## config.mk

```make
export PLATFORM = ihp-sg13g2
export DESIGN_NAME = onehot_rr_arbiter
export DESIGN_NICKNAME = d
export VERILOG_FILES = /design/src/rtl/onehot_rr_arbiter.sv
export SDC_FILE = /design/constraint.sdc
export NUM_CORES = 1
export LEC_CHECK = 0
export ABC_AREA = 1
export BUFFER_PORTS_ARGS = -buffer_cell sg13g2_buf_2
export CAP_MARGIN = 5
export CORE_UTILIZATION = 64
export DETAILED_ROUTE_END_ITERATION = 8
export PLACE_DENSITY = 0.93
export SETUP_SLACK_MARGIN = 0.02
export SLEW_MARGIN = 20
export SYNTH_ARGS = -nofsm -noshare
export SYNTH_HDL_FRONTEND = slang
export SYNTH_SLANG_ARGS = --single-unit
```

## constraint.sdc

```tcl
create_clock -name clk -period 5.6 [get_ports clk]
set_input_delay 0.84 -clock clk [delete_from_list [all_inputs] [get_ports clk]]
set_output_delay 0.84 -clock clk [all_outputs]
set_load 0.005 [all_outputs]
```

## src/rtl/onehot_rr_arbiter.sv

```systemverilog
// Registered round-robin arbiter with a one-hot grant and an optional hold timeout.
// Every change of owner passes through one all-zero gap cycle.
module onehot_rr_arbiter #(
    parameter int N        = 8,
    parameter int HOLD_MAX = 15
) (
    input  logic         clk,
    input  logic         rst_n,
    input  logic [N-1:0] req,
    input  logic         rel,
    output logic [N-1:0] gnt,
    output logic         gnt_valid,
    output logic         timeout
);
    localparam int PW = (N > 1) ? $clog2(N) : 1;
    localparam int CW = (HOLD_MAX > 0) ? $clog2(HOLD_MAX + 1) : 1;
    localparam logic [PW-1:0] LAST_IDX = PW'(N - 1);
    localparam logic [CW-1:0] CNT_LAST = (HOLD_MAX > 0) ? CW'(HOLD_MAX - 1) : '0;
    localparam logic [N-1:0]  ONE_HOT0 = {{(N-1){1'b0}}, 1'b1};

    typedef enum logic [1:0] {
        IDLE,
        GRANT,
        GAP
    } state_t;

    state_t        state, state_n;
    logic [PW-1:0] ptr, ptr_n;
    logic [PW-1:0] win, win_n;
    logic [CW-1:0] cnt, cnt_n;
    logic [N-1:0]  gnt_n;
    logic          timeout_n;

    logic          found;
    logic [PW-1:0] pick;
    logic [PW-1:0] idx;

    // Rotating priority search starting at ptr and wrapping at N-1.
    always_comb begin
        found = 1'b0;
        pick  = '0;
        idx   = ptr;
        for (int k = 0; k < N; k++) begin
            if (!found && req[idx]) begin
                found = 1'b1;
                pick  = idx;
            end
            idx = (idx == LAST_IDX) ? '0 : idx + 1'b1;
        end
    end

    always_comb begin
        state_n   = state;
        ptr_n     = ptr;
        win_n     = win;
        cnt_n     = cnt;
        gnt_n     = gnt;
        timeout_n = 1'b0;

        case (state)
            IDLE, GAP: begin
                if (found) begin
                    state_n = GRANT;
                    win_n   = pick;
                    ptr_n   = (pick == LAST_IDX) ? '0 : pick + 1'b1;
                    cnt_n   = '0;
                    gnt_n   = ONE_HOT0 << pick;
                end else begin
                    state_n = IDLE;
                    gnt_n   = '0;
                end
            end

            GRANT: begin
                // A release beats the terminal count, so timeout stays low then.
                if (rel || !req[win]) begin
                    state_n = GAP;
                    gnt_n   = '0;
                end else if (HOLD_MAX != 0 && cnt == CNT_LAST) begin
                    state_n   = GAP;
                    gnt_n     = '0;
                    timeout_n = 1'b1;
                end else begin
                    cnt_n = cnt + 1'b1;
                end
            end

            default: begin
                state_n = IDLE;
                gnt_n   = '0;
            end
        endcase
    end

    always_ff @(posedge clk) begin
        if (!rst_n) begin
            state     <= IDLE;
            ptr       <= '0;
            win       <= '0;
            cnt       <= '0;
            gnt       <= '0;
            gnt_valid <= 1'b0;
            timeout   <= 1'b0;
        end else begin
            state     <= state_n;
            ptr       <= ptr_n;
            win       <= win_n;
            cnt       <= cnt_n;
            gnt       <= gnt_n;
            gnt_valid <= |gnt_n;
            timeout   <= timeout_n;
        end
    end

endmodule

```

==> results of run 1 <==
## worst min-delay path, cell delays in order (launching register included)
cell and delay (ns):
sg13g2_dfrbpq_1 0.19, sg13g2_a21oi_1 0.05, sg13g2_nor3_1 0.04
## final cells by class
class | instances | share of cell area
repair buffers | 27 | 0.0643
tie cells | 22 | 0.0442
inverters | 34 | 0.0523
clock buffers | 5 | 0.0201
multi-input cells | 213 | 0.518
clock inverters | 2 | 0.00302
flip-flops and latches | 22 | 0.298
## report_power, final
| group | internal [mW] | switching [mW] | total [mW] |
|---|---|---|---|
| clock network | 0.0339 | 0.0322 | 0.0662 |
| registers | 0.270 | 0.0166 | 0.287 |
| logic | 0.185 | 0.313 | 0.497 |
| total | 0.489 | 0.361 | 0.850 |
## stage by stage
step                cell area [um2]  hold slack, ns  instances
CTS                            3610           0.321        325
global route                   3610           0.337        325
finish                         3610           0.319        325
global placement               3530           0.289        318
floorplan                      3400           0.279        297
detailed placement             3530           0.310        318
## per-layer routing
metal | GRT usage | share of wire | vias to the layer above
Metal1 | - | - | 982
Metal2 | 0.195 | 0.57 | 727
Metal3 | 0.104 | 0.39 | 39
Metal4 | 0 | 0.035 | 2
Metal5 | 0 | 0.00092 | -
## cell families after synthesis
| family | synth area share |
|---|---|
| flops | 0.332 |
| simple gates | 0.437 |
| other cells | 0.00223 |
| buf+inv | 0.0905 |
| compound gates | 0.116 |
| xor+xnor | 0.0223 |
## layout by cell type, fill, tap and decap left out, types with 4 or more instances in the layout
master	n
sg13g2_nor2b_1	9
sg13g2_a21oi_1	20
sg13g2_inv_1	34
sg13g2_dfrbpq_1	22
sg13g2_buf_1	7
sg13g2_nand2_1	72
sg13g2_tiehi	22
sg13g2_buf_4	5
sg13g2_o21ai_1	14
sg13g2_nor2_1	26
sg13g2_nand2b_1	5
sg13g2_xnor2_1	4
sg13g2_buf_2	20
sg13g2_nor2_2	4
sg13g2_nor3_1	7
sg13g2_nand3_1	26
sg13g2_nand2_2	6
## sequential cells by signal, indices dropped and copies added (netlist names)
signal / count
gnt: 8
cnt: 4
ptr: 3
win: 3
state: 2
gnt_valid: 1
timeout: 1
## cells in the mapped netlist (all sizes together)
cell	n	area [um2]
nand3	26	236
nor2	30	232
nand2b	5	45.4
nor3	9	96.2
a221oi	1	14.5
nand3b	3	38.1
buf	6	105
dfrbpq	22	1080
xnor2	4	58.1
and2	2	18.1
nand2	78	588
o21ai	14	127
xor2	1	14.5
nor2b	10	94.3
nand4	1	10.9
nor4	2	21.8
inv	34	189
a21oi	22	210
a21o	2	25.4
and3	3	38.1
tiehi	1	7.26
## how the worst max path moves through the flow
| stage | end | slack (ns) | cells past startpoint |
|---|---|---|---|
| after CTS | cnt[3] | 3.26 | 19 |
| after floorplan | gnt_valid | 3.36 | 17 |
| final | cnt[3] | 3.23 | 19 |
| after detailed placement | cnt[3] | 3.08 | 19 |
| after global routing | cnt[3] | 2.98 | 19 |
| after global placement | cnt[3] | 3.11 | 19 |
==> reports/qor.csv, run 1 <==
stage,metric,value,unit
status,outcome,completed,
clock_tree,master cell of the clock root buffer,sg13g2_buf_4,
timing,top achievable clock speed,421,MHz
drt,routed length on Metal4,190,um
clock_tree,post-CTS setup-driven buffer insertion count,0,
floorplan,standard cell core area,4800,um2
worst_setup_path,endpoint required time on the critical path,5.66,ns
timing,worst clock skew,0.00342,ns
worst_setup_path,critical path data arrival time,2.44,ns
grt,total routing usage reported by global routing,0.0719,
synth,unique cell type count in the Yosys netlist,30,
finish,fraction of layout cells with a size suffix above 1,0.129,
clock_tree,CTS H-tree depth,2,
min_path,worst hold path startpoint,cnt[1],
drt,DRC violation count after routing,0,
clock_tree,CTS tree,built,
clock_tree,CTS sink cnt,22,
worst_setup_path,Crit. Startpoint,req[3],
drt,residual antenna-violating net count after detailed routing,0,
finish,filler cell count in the final layout,241,
finish,multi-input combinational cell area,1870,um2
synth,YS warnings,1,
synth,proportion of synthesized chip area in sequential cells,0.332,
worst_setup_path,buffers and inverters on the worst path,4,
worst_setup_path,r2r setup slk,3.34,ns
floorplan,well tap count,0,
worst_setup_path,crit path launch type,primary input,
clock_tree,"Reg clk slew, reported paths",0.04,ns
timing,slew margin rel.,0.880,
min_path,class of the tightest hold or removal check,reg2reg,
power,LEAKAGE,91.2,nW
drt,post-DR wirelength/cell,16.7,um
clock_tree,Skew-Pair Late Insertion Delay,0.19,ns
grt,global-route congestion overflow total,0,
synth,count of state elements after synthesis,22,
drt,drt first-iter violations,106,
floorplan,number of placed I/O pins,21,
timing,final critical-path setup slack,3.23,ns
finish,n_diodes,0,
grt,initial antenna violation count,0,
power,total power density per cell area,235,nW/um2
drt,total vias in the final route,1750,
power,overall power,850,uW
floorplan,width of the chip,106,um
clock_tree,post-CTS resize count,0,
floorplan,full die area,11300,um2
clock_tree,count of hold-fix buffers inserted at cts,0,
worst_setup_path,worst reg2reg path endpoint,cnt[3],
clock_tree,maximum root-to-sink buffer count,2,
worst_setup_path,most used cell along the critical path,sg13g2_nand2_1,
timing,max-fanout violation count,0,
drt,drt total wl,5420,um
finish,Storage cell area,1080,um2
synth,gate count of the mapped netlist,276,
drt,wire length on Metal3,2120,um
worst_setup_path,family with the most delay on the worst path,simple AND/OR/NAND/NOR gates,
drt,via/cell ratio,5.38,
synth,syn_area_per_cell,11.8,um2
worst_setup_path,Critical Path End Type,flop,
place,routability congestion estimate from global placement,0.536,
worst_setup_path,"Largest stage delay, worst path",0.13,ns
worst_setup_path,cells along the critical path,"buf_2, nand2_1, nand3_1, nand3_1, nand2_1, nor3_1, o21ai_1, nor3_2, inv_1, nor2_1, nand2b_1, nand2_2, inv_2, nor2_2, inv_1, and3_1, nand2_1, o21ai_1, a21oi_1",
drt,first drt pass iteration count,4,
timing,post-route clock period utilization,0.424,
synth,total standard cell area after synthesis,3250,um2
timing,final number of max-transition violations,0,
timing,setup_tns,0,ns
grt,pin count of the biggest net entering global routing,9,
min_path,number of cells on the worst hold path,2,
finish,signed area change from the synthesized netlist to the final layout,11.2,%
worst_setup_path,worst reg2reg path depth,18,
timing,final setup fails,0,
floorplan,initial cell density of the core,0.676,
worst_setup_path,largest fanout on the critical path,7,
grt,vias in the first global route,1690,
place,Port Buffer Count,20,
finish,net total in the final layout,336,
timing,setup repair after global routing missed its margin,false,
job,Max Cap Viol,0,
floorplan,vertical die dimension,106,um
drt,Routed Metal2 length,3110,um
floorplan,Row Count,18,
grt,first-pass GRT wire length,9170,um
place,placement-stage worst setup slack,3.08,ns
finish,final standard cell utilization of the core,0.752,
timing,count of endpoints failing hold in the final timing report,0,
min_path,Min-Delay Endpoint,cnt[1],
timing,slew of the pin with the lowest slew margin,0.300,ns
place,HPWL reported at the end of detailed placement,4530,um
power,Max rail drop VDD,3.95,mV
timing,final critical delay including setup and external delays,2.37,ns
worst_setup_path,crit path max-delay cell type,sg13g2_nand2_1,
worst_setup_path,crit path kind,in2reg,
clock_tree,number of buffers created by CTS,5,
worst_setup_path,source of the worst register-to-register timing path,ptr[1],
Note: power is estimated with default switching activity, not from simulation.
==> run 2, diff against run 1 <==
- ABC_AREA: 1 -> 0
- CORE_UTILIZATION: 64 -> 55
- PLACE_DENSITY: 0.93 -> 0.84
- clock period: 5.6 -> 2.1 ns (I/O delays scaled with it)
==> run 2 against run 1 <==
  * Worst hold slack got worse by 0.0048 ns
  * Cell count down 14%
  * Global-route usage fell by 0.72 points
  * Total power increased by 120%
  * Clock power rose to 2.7 times the previous value
  * Final area grew 10%
  * Clock skew up 0.0019 ns
  * Count of clock-buffer cells in the layout unchanged
  * Critical path type is now reg2reg
  * Largest cell class unchanged
  * Highest routed layer is now Metal4
==> reports/qor.csv, run 2 <==
stage,metric,value,unit
worst_setup_path,critical path data arrival time,2.01,ns
place,placement-stage worst setup slack,-0.0551,ns
place,routability congestion estimate from global placement,0.510,
floorplan,full die area,13400,um2
synth,count of state elements after synthesis,22,
grt,total routing usage reported by global routing,0.0647,
floorplan,well tap count,0,
synth,top post-synthesis cells by area,"sg13g2_dfrbpq_1 (30%), sg13g2_mux4_1 (12%), sg13g2_mux2_1 (6.0%)",
job,Max Cap Viol,0,
timing,worst clock skew,0.00534,ns
clock_tree,Skew-Pair Late Insertion Delay,0.19,ns
clock_tree,CTS sink cnt,22,
timing,final number of max-transition violations,0,
finish,biggest regs,"gnt x8, cnt x4",
clock_tree,maximum root-to-sink buffer count,2,
worst_setup_path,crit path kind,reg2reg,
worst_setup_path,endpoint required time on the critical path,2.16,ns
power,Net Sw Power,649,uW
timing,count of endpoints failing hold in the final timing report,0,
timing,post-route clock period utilization,0.925,
synth,library cell with the highest instance count after synthesis,sg13g2_dfrbpq_1,
timing,max-fanout violation count,0,
synth,gate count of the mapped netlist,221,
synth,syn_area_per_cell,16.3,um2
finish,max FFs per register,8,
clock_tree,CTS H-tree depth,2,
timing,final critical delay including setup and external delays,1.94,ns
grt,initial antenna violation count,0,
finish,n_diodes,0,
power,Gate power share,0.520,
clock_tree,CTS tree,built,
timing,slew of the pin with the lowest slew margin,0.312,ns
worst_setup_path,largest fanout on the critical path,7,
finish,signed area change from the synthesized netlist to the final layout,10.6,%
clock_tree,master cell of the clock root buffer,sg13g2_buf_4,
timing,worst hold slack,0.315,ns
clock_tree,"Reg clk slew, reported paths",0.05,ns
grt,first-pass GRT wire length,10400,um
place,HPWL reported at the end of detailed placement,5050,um
min_path,class of the tightest hold or removal check,reg2reg,
power,Pint,1.26,mW
floorplan,standard cell core area,6400,um2
timing,slew margin rel.,0.876,
power,part of the total power dissipated in the clock network,0.095,
worst_setup_path,Critical Path End Type,flop,
grt,global-route congestion overflow total,0,
finish,post-route standard cell area excluding fillers,3980,um2
timing,final setup fails,0,
power,sequential cell fraction of total power,0.385,
finish,filler cell count in the final layout,360,
drt,drt first-iter violations,140,
power,LEAKAGE,167,nW
power,total power density per cell area,480,nW/um2
drt,drt total wl,6360,um
power,Max rail drop VDD,3.48,mV
drt,DRC violation count after routing,0,
finish,Largest Register,gnt,
clock_tree,count of hold-fix buffers inserted at cts,0,
synth,cell taking the most area after synthesis,sg13g2_dfrbpq_1,
grt,vias in the first global route,1760,
drt,residual antenna-violating net count after detailed routing,0,
floorplan,width of the chip,116,um
finish,fraction of layout cells with a size suffix above 1,0.171,
synth,unique cell type count in the Yosys netlist,36,
floorplan,vertical die dimension,116,um
synth,top cell type's share of synthesized area,0.299,
synth,Synth Flop Type,sg13g2_dfrbpq_1,
drt,via/cell ratio,6.44,
floorplan,Row Count,21,
clock_tree,number of buffers created by CTS,5,
drt,post-DR wirelength/cell,22.7,um
finish,net total in the final layout,291,
grt,pin count of the biggest net entering global routing,9,
synth,top post-synthesis cells by count,"sg13g2_dfrbpq_1 (22), sg13g2_nand2_1 (18), sg13g2_a21oi_1 (17)",
synth,proportion of synthesized chip area in sequential cells,0.299,
floorplan,number of placed I/O pins,21,
worst_setup_path,crit path launch type,flop,
place,Port Buffer Count,20,
synth,YS warnings,1,
timing,setup repair after global routing missed its margin,false,
finish,"commonest non-fill, non-tap cells in the layout","sg13g2_tiehi (22), sg13g2_buf_2 (22), sg13g2_dfrbpq_1 (20), sg13g2_buf_1 (20), sg13g2_nand2_1 (18)",
floorplan,initial cell density of the core,0.563,
power,share of total power consumed by net switching,0.340,
status,outcome,completed,
drt,total vias in the final route,1804,
synth,total standard cell area after synthesis,3600,um2
place,placed instance area,3820,um2
timing,final critical-path setup slack,0.158,ns
drt,first drt pass iteration count,4,
timing,top achievable clock speed,515,MHz
-- run 2: changes by cell type in the layout (fill, tap and decap cells not counted), sizes merged, moves of 5 or more --
cell and delta:
nand3 -13, inv -21, nor2 -15, nor3 +5, mux2 +19, buf +17
mux4 +11, nor4 +9, nand2 -60, nor2b -7
-- run 2: final cells by class --
cell class,instances,area [um2],share of cell area
Multi-Input combinational cell,172,2200,0.553
Timing Repair Buffer,44,383,0.0961
Tie cell,22,160,0.0401
Inverter,13,74.4,0.0187
Clock buffer,5,72.6,0.0182
Clock inverter,2,10.9,0.00273
Sequential cell,22,1080,0.272
-- run 2: repair_timing --
action,CTS,global route
setup buffers,1,2
cloned,0,0
setup endpoints to repair,11,18
pin swaps,1,0
resized for setup,1,11
-- run 2: kinds of logic after synthesis --
logic type	Yosys count	share of synthesized area
muxes	30	0.216
buffers and inverters	26	0.0942
xor gates and xnor gates	6	0.0242
DFF	22	0.299
and+or+nand+nor	100	0.264
other	1	0.00202
AOI/OAI and AO/OA	36	0.100
-- run 2: power by group through the flow --
stage | clock network [mW] | registers, mW | logic (mW)
finish | 0.182 | 0.735 | 0.994
global route | 0.198 | 0.742 | 1.08
CTS | 0.184 | 0.732 | 0.948
detailed placement | 0 | 0.740 | 0.937
global placement | 0 | 0.738 | 0.920
floorplan | 0 | 0.711 | 0.847
-- run 2: layer usage --
layer	GRT usage	wire length, um	vias up
Metal4	0	218	0
Metal2	0.173	3480	823
Metal3	0.0961	2660	40
Metal5	0	0	-
Metal1	-	-	941
-- run 2: path summary, 6_finish.rpt --
| check | startpoint | endpoint | slack (ns) | cells past startpoint |
|---|---|---|---|---|
| min reg2reg | gnt[7] | gnt[7] | 0.31 | 2 |
| max reg2reg | ptr[1] | gnt[7] | 0.16 | 10 |
| max | ptr[1] | gnt[7] | 0.16 | 10 |
| min | gnt[7] | gnt[7] | 0.31 | 2 |
-- run 2: metrics by stage --
step | setup TNS, ns | power, mW | instances | utilization
2_1_floorplan | 0 | 1.56 | 242 | -
3_3_place_gp | 0 | 1.66 | 270 | 0.597
3_5_place_dp | -0.287 | 1.68 | 270 | 0.597
4_1_cts | 0 | 1.86 | 278 | 0.612
5_1_grt | 0 | 2.03 | 280 | 0.622
6_report | 0 | 1.91 | 280 | 0.622
-- run 2: worst max-delay path, cell delays in order, from the launching register on --
cell,delay (ns)
sg13g2_dfrbpq_2,0.25
sg13g2_buf_8,0.11
sg13g2_mux2_1,0.16
sg13g2_mux4_1,0.24
sg13g2_or4_1,0.23
sg13g2_a221oi_1,0.16
sg13g2_buf_2,0.14
sg13g2_or3_1,0.09
sg13g2_mux4_1,0.25
sg13g2_nand3b_1,0.13
sg13g2_a21oi_1,0.08
==> run 3, diff against run 2 <==
- CORE_UTILIZATION: 55 -> 30
- PLACE_DENSITY: 0.84 -> 0.53
- SLEW_MARGIN: 20 -> default
==> run 3 against run 2 <==
  * First-iteration DRC count rose by 2.1%
  * Count of clock-buffer cells in the layout stayed put
  * Setup slack lost 0.011 ns
  * Total power increased by 3.4%
  * Clock skew hardly changed
  * Critical path depth rose by 1
  * Cell count increased by 5.7%
==> reports/qor.csv, run 3 (synthesized netlist as in run 2, its figures left out) <==
stage,metric,value,unit
power,total power density per cell area,479,nW/um2
power,Pint,1.30,mW
worst_setup_path,buffers and inverters on the worst path,3,
power,share of total power consumed by net switching,0.341,
finish,"commonest non-fill, non-tap cells in the layout","sg13g2_buf_1 (31), sg13g2_buf_2 (28), sg13g2_tiehi (22), sg13g2_dfrbpq_1 (20), sg13g2_nand2_1 (18)",
job,Max Cap Viol,0,
clock_tree,count of hold-fix buffers inserted at cts,0,
drt,drt first-iter violations,143,
clock_tree,"Reg clk slew, reported paths",0.05,ns
floorplan,Row Count,28,
drt,residual antenna-violating net count after detailed routing,0,
grt,initial antenna violation count,0,
timing,setup repair after global routing missed its margin,false,
timing,worst clock skew,0.00493,ns
power,part of the total power dissipated in the clock network,0.093,
clock_tree,Skew-Pair Late Insertion Delay,0.19,ns
power,Net Sw Power,674,uW
power,sequential cell fraction of total power,0.370,
power,Max rail drop VDD,3.33,mV
drt,post-DR wirelength/cell,23.1,um
timing,post-route clock period utilization,0.930,
finish,net total in the final layout,307,
grt,first-pass GRT wire length,11300,um
drt,DRC violation count after routing,0,
worst_setup_path,"Largest stage delay, worst path",0.25,ns
timing,top achievable clock speed,512,MHz
drt,total vias in the final route,1840,
finish,n_diodes,0,
worst_setup_path,endpoint required time on the critical path,2.17,ns
worst_setup_path,crit path launch type,flop,
worst_setup_path,cells along the critical path,"buf_2, mux2_2, mux2_2, mux2_2, buf_1, nor4_2, buf_2, or4_1, mux4_1, nand4_1, nand4_1",
drt,via/cell ratio,6.22,
worst_setup_path,critical path data arrival time,2.02,ns
floorplan,vertical die dimension,145,um
grt,total routing usage reported by global routing,0.0458,
worst_setup_path,family with the most delay on the worst path,multiplexers,
timing,count of endpoints failing hold in the final timing report,0,
timing,final setup fails,0,
clock_tree,maximum root-to-sink buffer count,2,
floorplan,width of the chip,145,um
worst_setup_path,most used cell along the critical path,sg13g2_mux2_2,
floorplan,well tap count,0,
timing,max-fanout violation count,0,
power,overall power,1.97,mW
place,HPWL reported at the end of detailed placement,5510,um
grt,pin count of the biggest net entering global routing,9,
finish,biggest regs,"gnt x8, cnt x4",
timing,final number of max-transition violations,0,
finish,max FFs per register,8,
finish,most common library cell in the layout ignoring fill and taps,sg13g2_buf_1,
place,routability congestion estimate from global placement,0.454,
min_path,class of the tightest hold or removal check,reg2reg,
finish,filler cell count in the final layout,767,
timing,final critical delay including setup and external delays,1.95,ns
clock_tree,CTS tree,built,
clock_tree,master cell of the clock root buffer,sg13g2_buf_4,
worst_setup_path,crit path kind,reg2reg,
clock_tree,CTS H-tree depth,2,
timing,slew of the pin with the lowest slew margin,0.270,ns
finish,fraction of layout cells with a size suffix above 1,0.186,
clock_tree,number of buffers created by CTS,5,
power,LEAKAGE,476,nW
status,outcome,completed,
timing,slew margin rel.,0.892,
grt,global-route congestion overflow total,0,
finish,signed area change from the synthesized netlist to the final layout,14.4,%
worst_setup_path,Critical Path End Type,flop,
drt,first drt pass iteration count,4,
finish,Largest Register,gnt,
floorplan,initial cell density of the core,0.312,
grt,vias in the first global route,1919,
worst_setup_path,largest fanout on the critical path,7,
clock_tree,CTS sink cnt,22,
floorplan,full die area,20900,um2
floorplan,number of placed I/O pins,21,
floorplan,standard cell core area,11500,um2
place,Port Buffer Count,20,
drt,drt total wl,6830,um
finish,final standard cell utilization of the core,0.357,
power,Gate power share,0.537,
worst_setup_path,crit path max-delay cell type,sg13g2_dfrbpq_2,
timing,setup_tns,0,ns
==> run 3: changes by cell type in the layout (fill, tap and decap cells not counted), sizes merged <==
cell / delta
buf: +16
==> run 3: what timing repair did <==
item,CTS,global route
resized for setup,2,10
pin swaps,1,2
endpoints found under the setup margin,9,14
setup buffers,1,6
cloned,0,0
==> run 3: stage by stage <==
stage          setup WS, ns  std cells  cell area [um2]  hold WS (ns)
2_1_floorplan         0.259        242             3750         0.293
3_3_place_gp        -0.0128        282             3930         0.308
3_5_place_dp        0.00405        282             3930         0.306
4_1_cts              0.0685        290             4030         0.319
5_1_grt              0.0350        296             4120         0.337
6_report              0.147        296             4120         0.314
==> run 3: worst min-delay path: stages (launching register included) <==
cell	delay [ns]
sg13g2_dfrbpq_1	0.19
sg13g2_nand2_1	0.04
sg13g2_a21oi_1	0.05
==> run 3: path summary, 6_finish.rpt <==
path,startpoint,cells past startpoint,slack [ns],to
max,ptr[1],11,0.15,ptr[2]
min,gnt[0],2,0.31,gnt[0]
max reg2reg,ptr[1],11,0.15,ptr[2]
min reg2reg,gnt[0],2,0.31,gnt[0]
==> run 3: routing by layer <==
metal / GRT usage / routed length (um)
Metal3: 0.0684 / 2910
Metal4: 0 / 149
Metal2: 0.121 / 3770
Metal5: 0 / 0
==> run 3: final cells by class <==
cell class	count	area, um2	share of cell area
clock buffer	5	72.6	0.0176
clock inverter	2	10.9	0.00264
inverter	13	74.4	0.0181
multi-input combinational	172	2220	0.539
sequential	22	1080	0.262
tie	22	160	0.0387
timing repair buffer	60	503	0.122
==> run 3: power by group through the flow <==
stage	Clock [mW]	Combinational [mW]	Sequential, mW
after detailed placement	0	1.00	0.738
after global placement	0	0.997	0.739
after global routing	0.209	1.17	0.739
final	0.184	1.06	0.730
after CTS	0.194	1.01	0.731
after floorplan	0	0.847	0.711
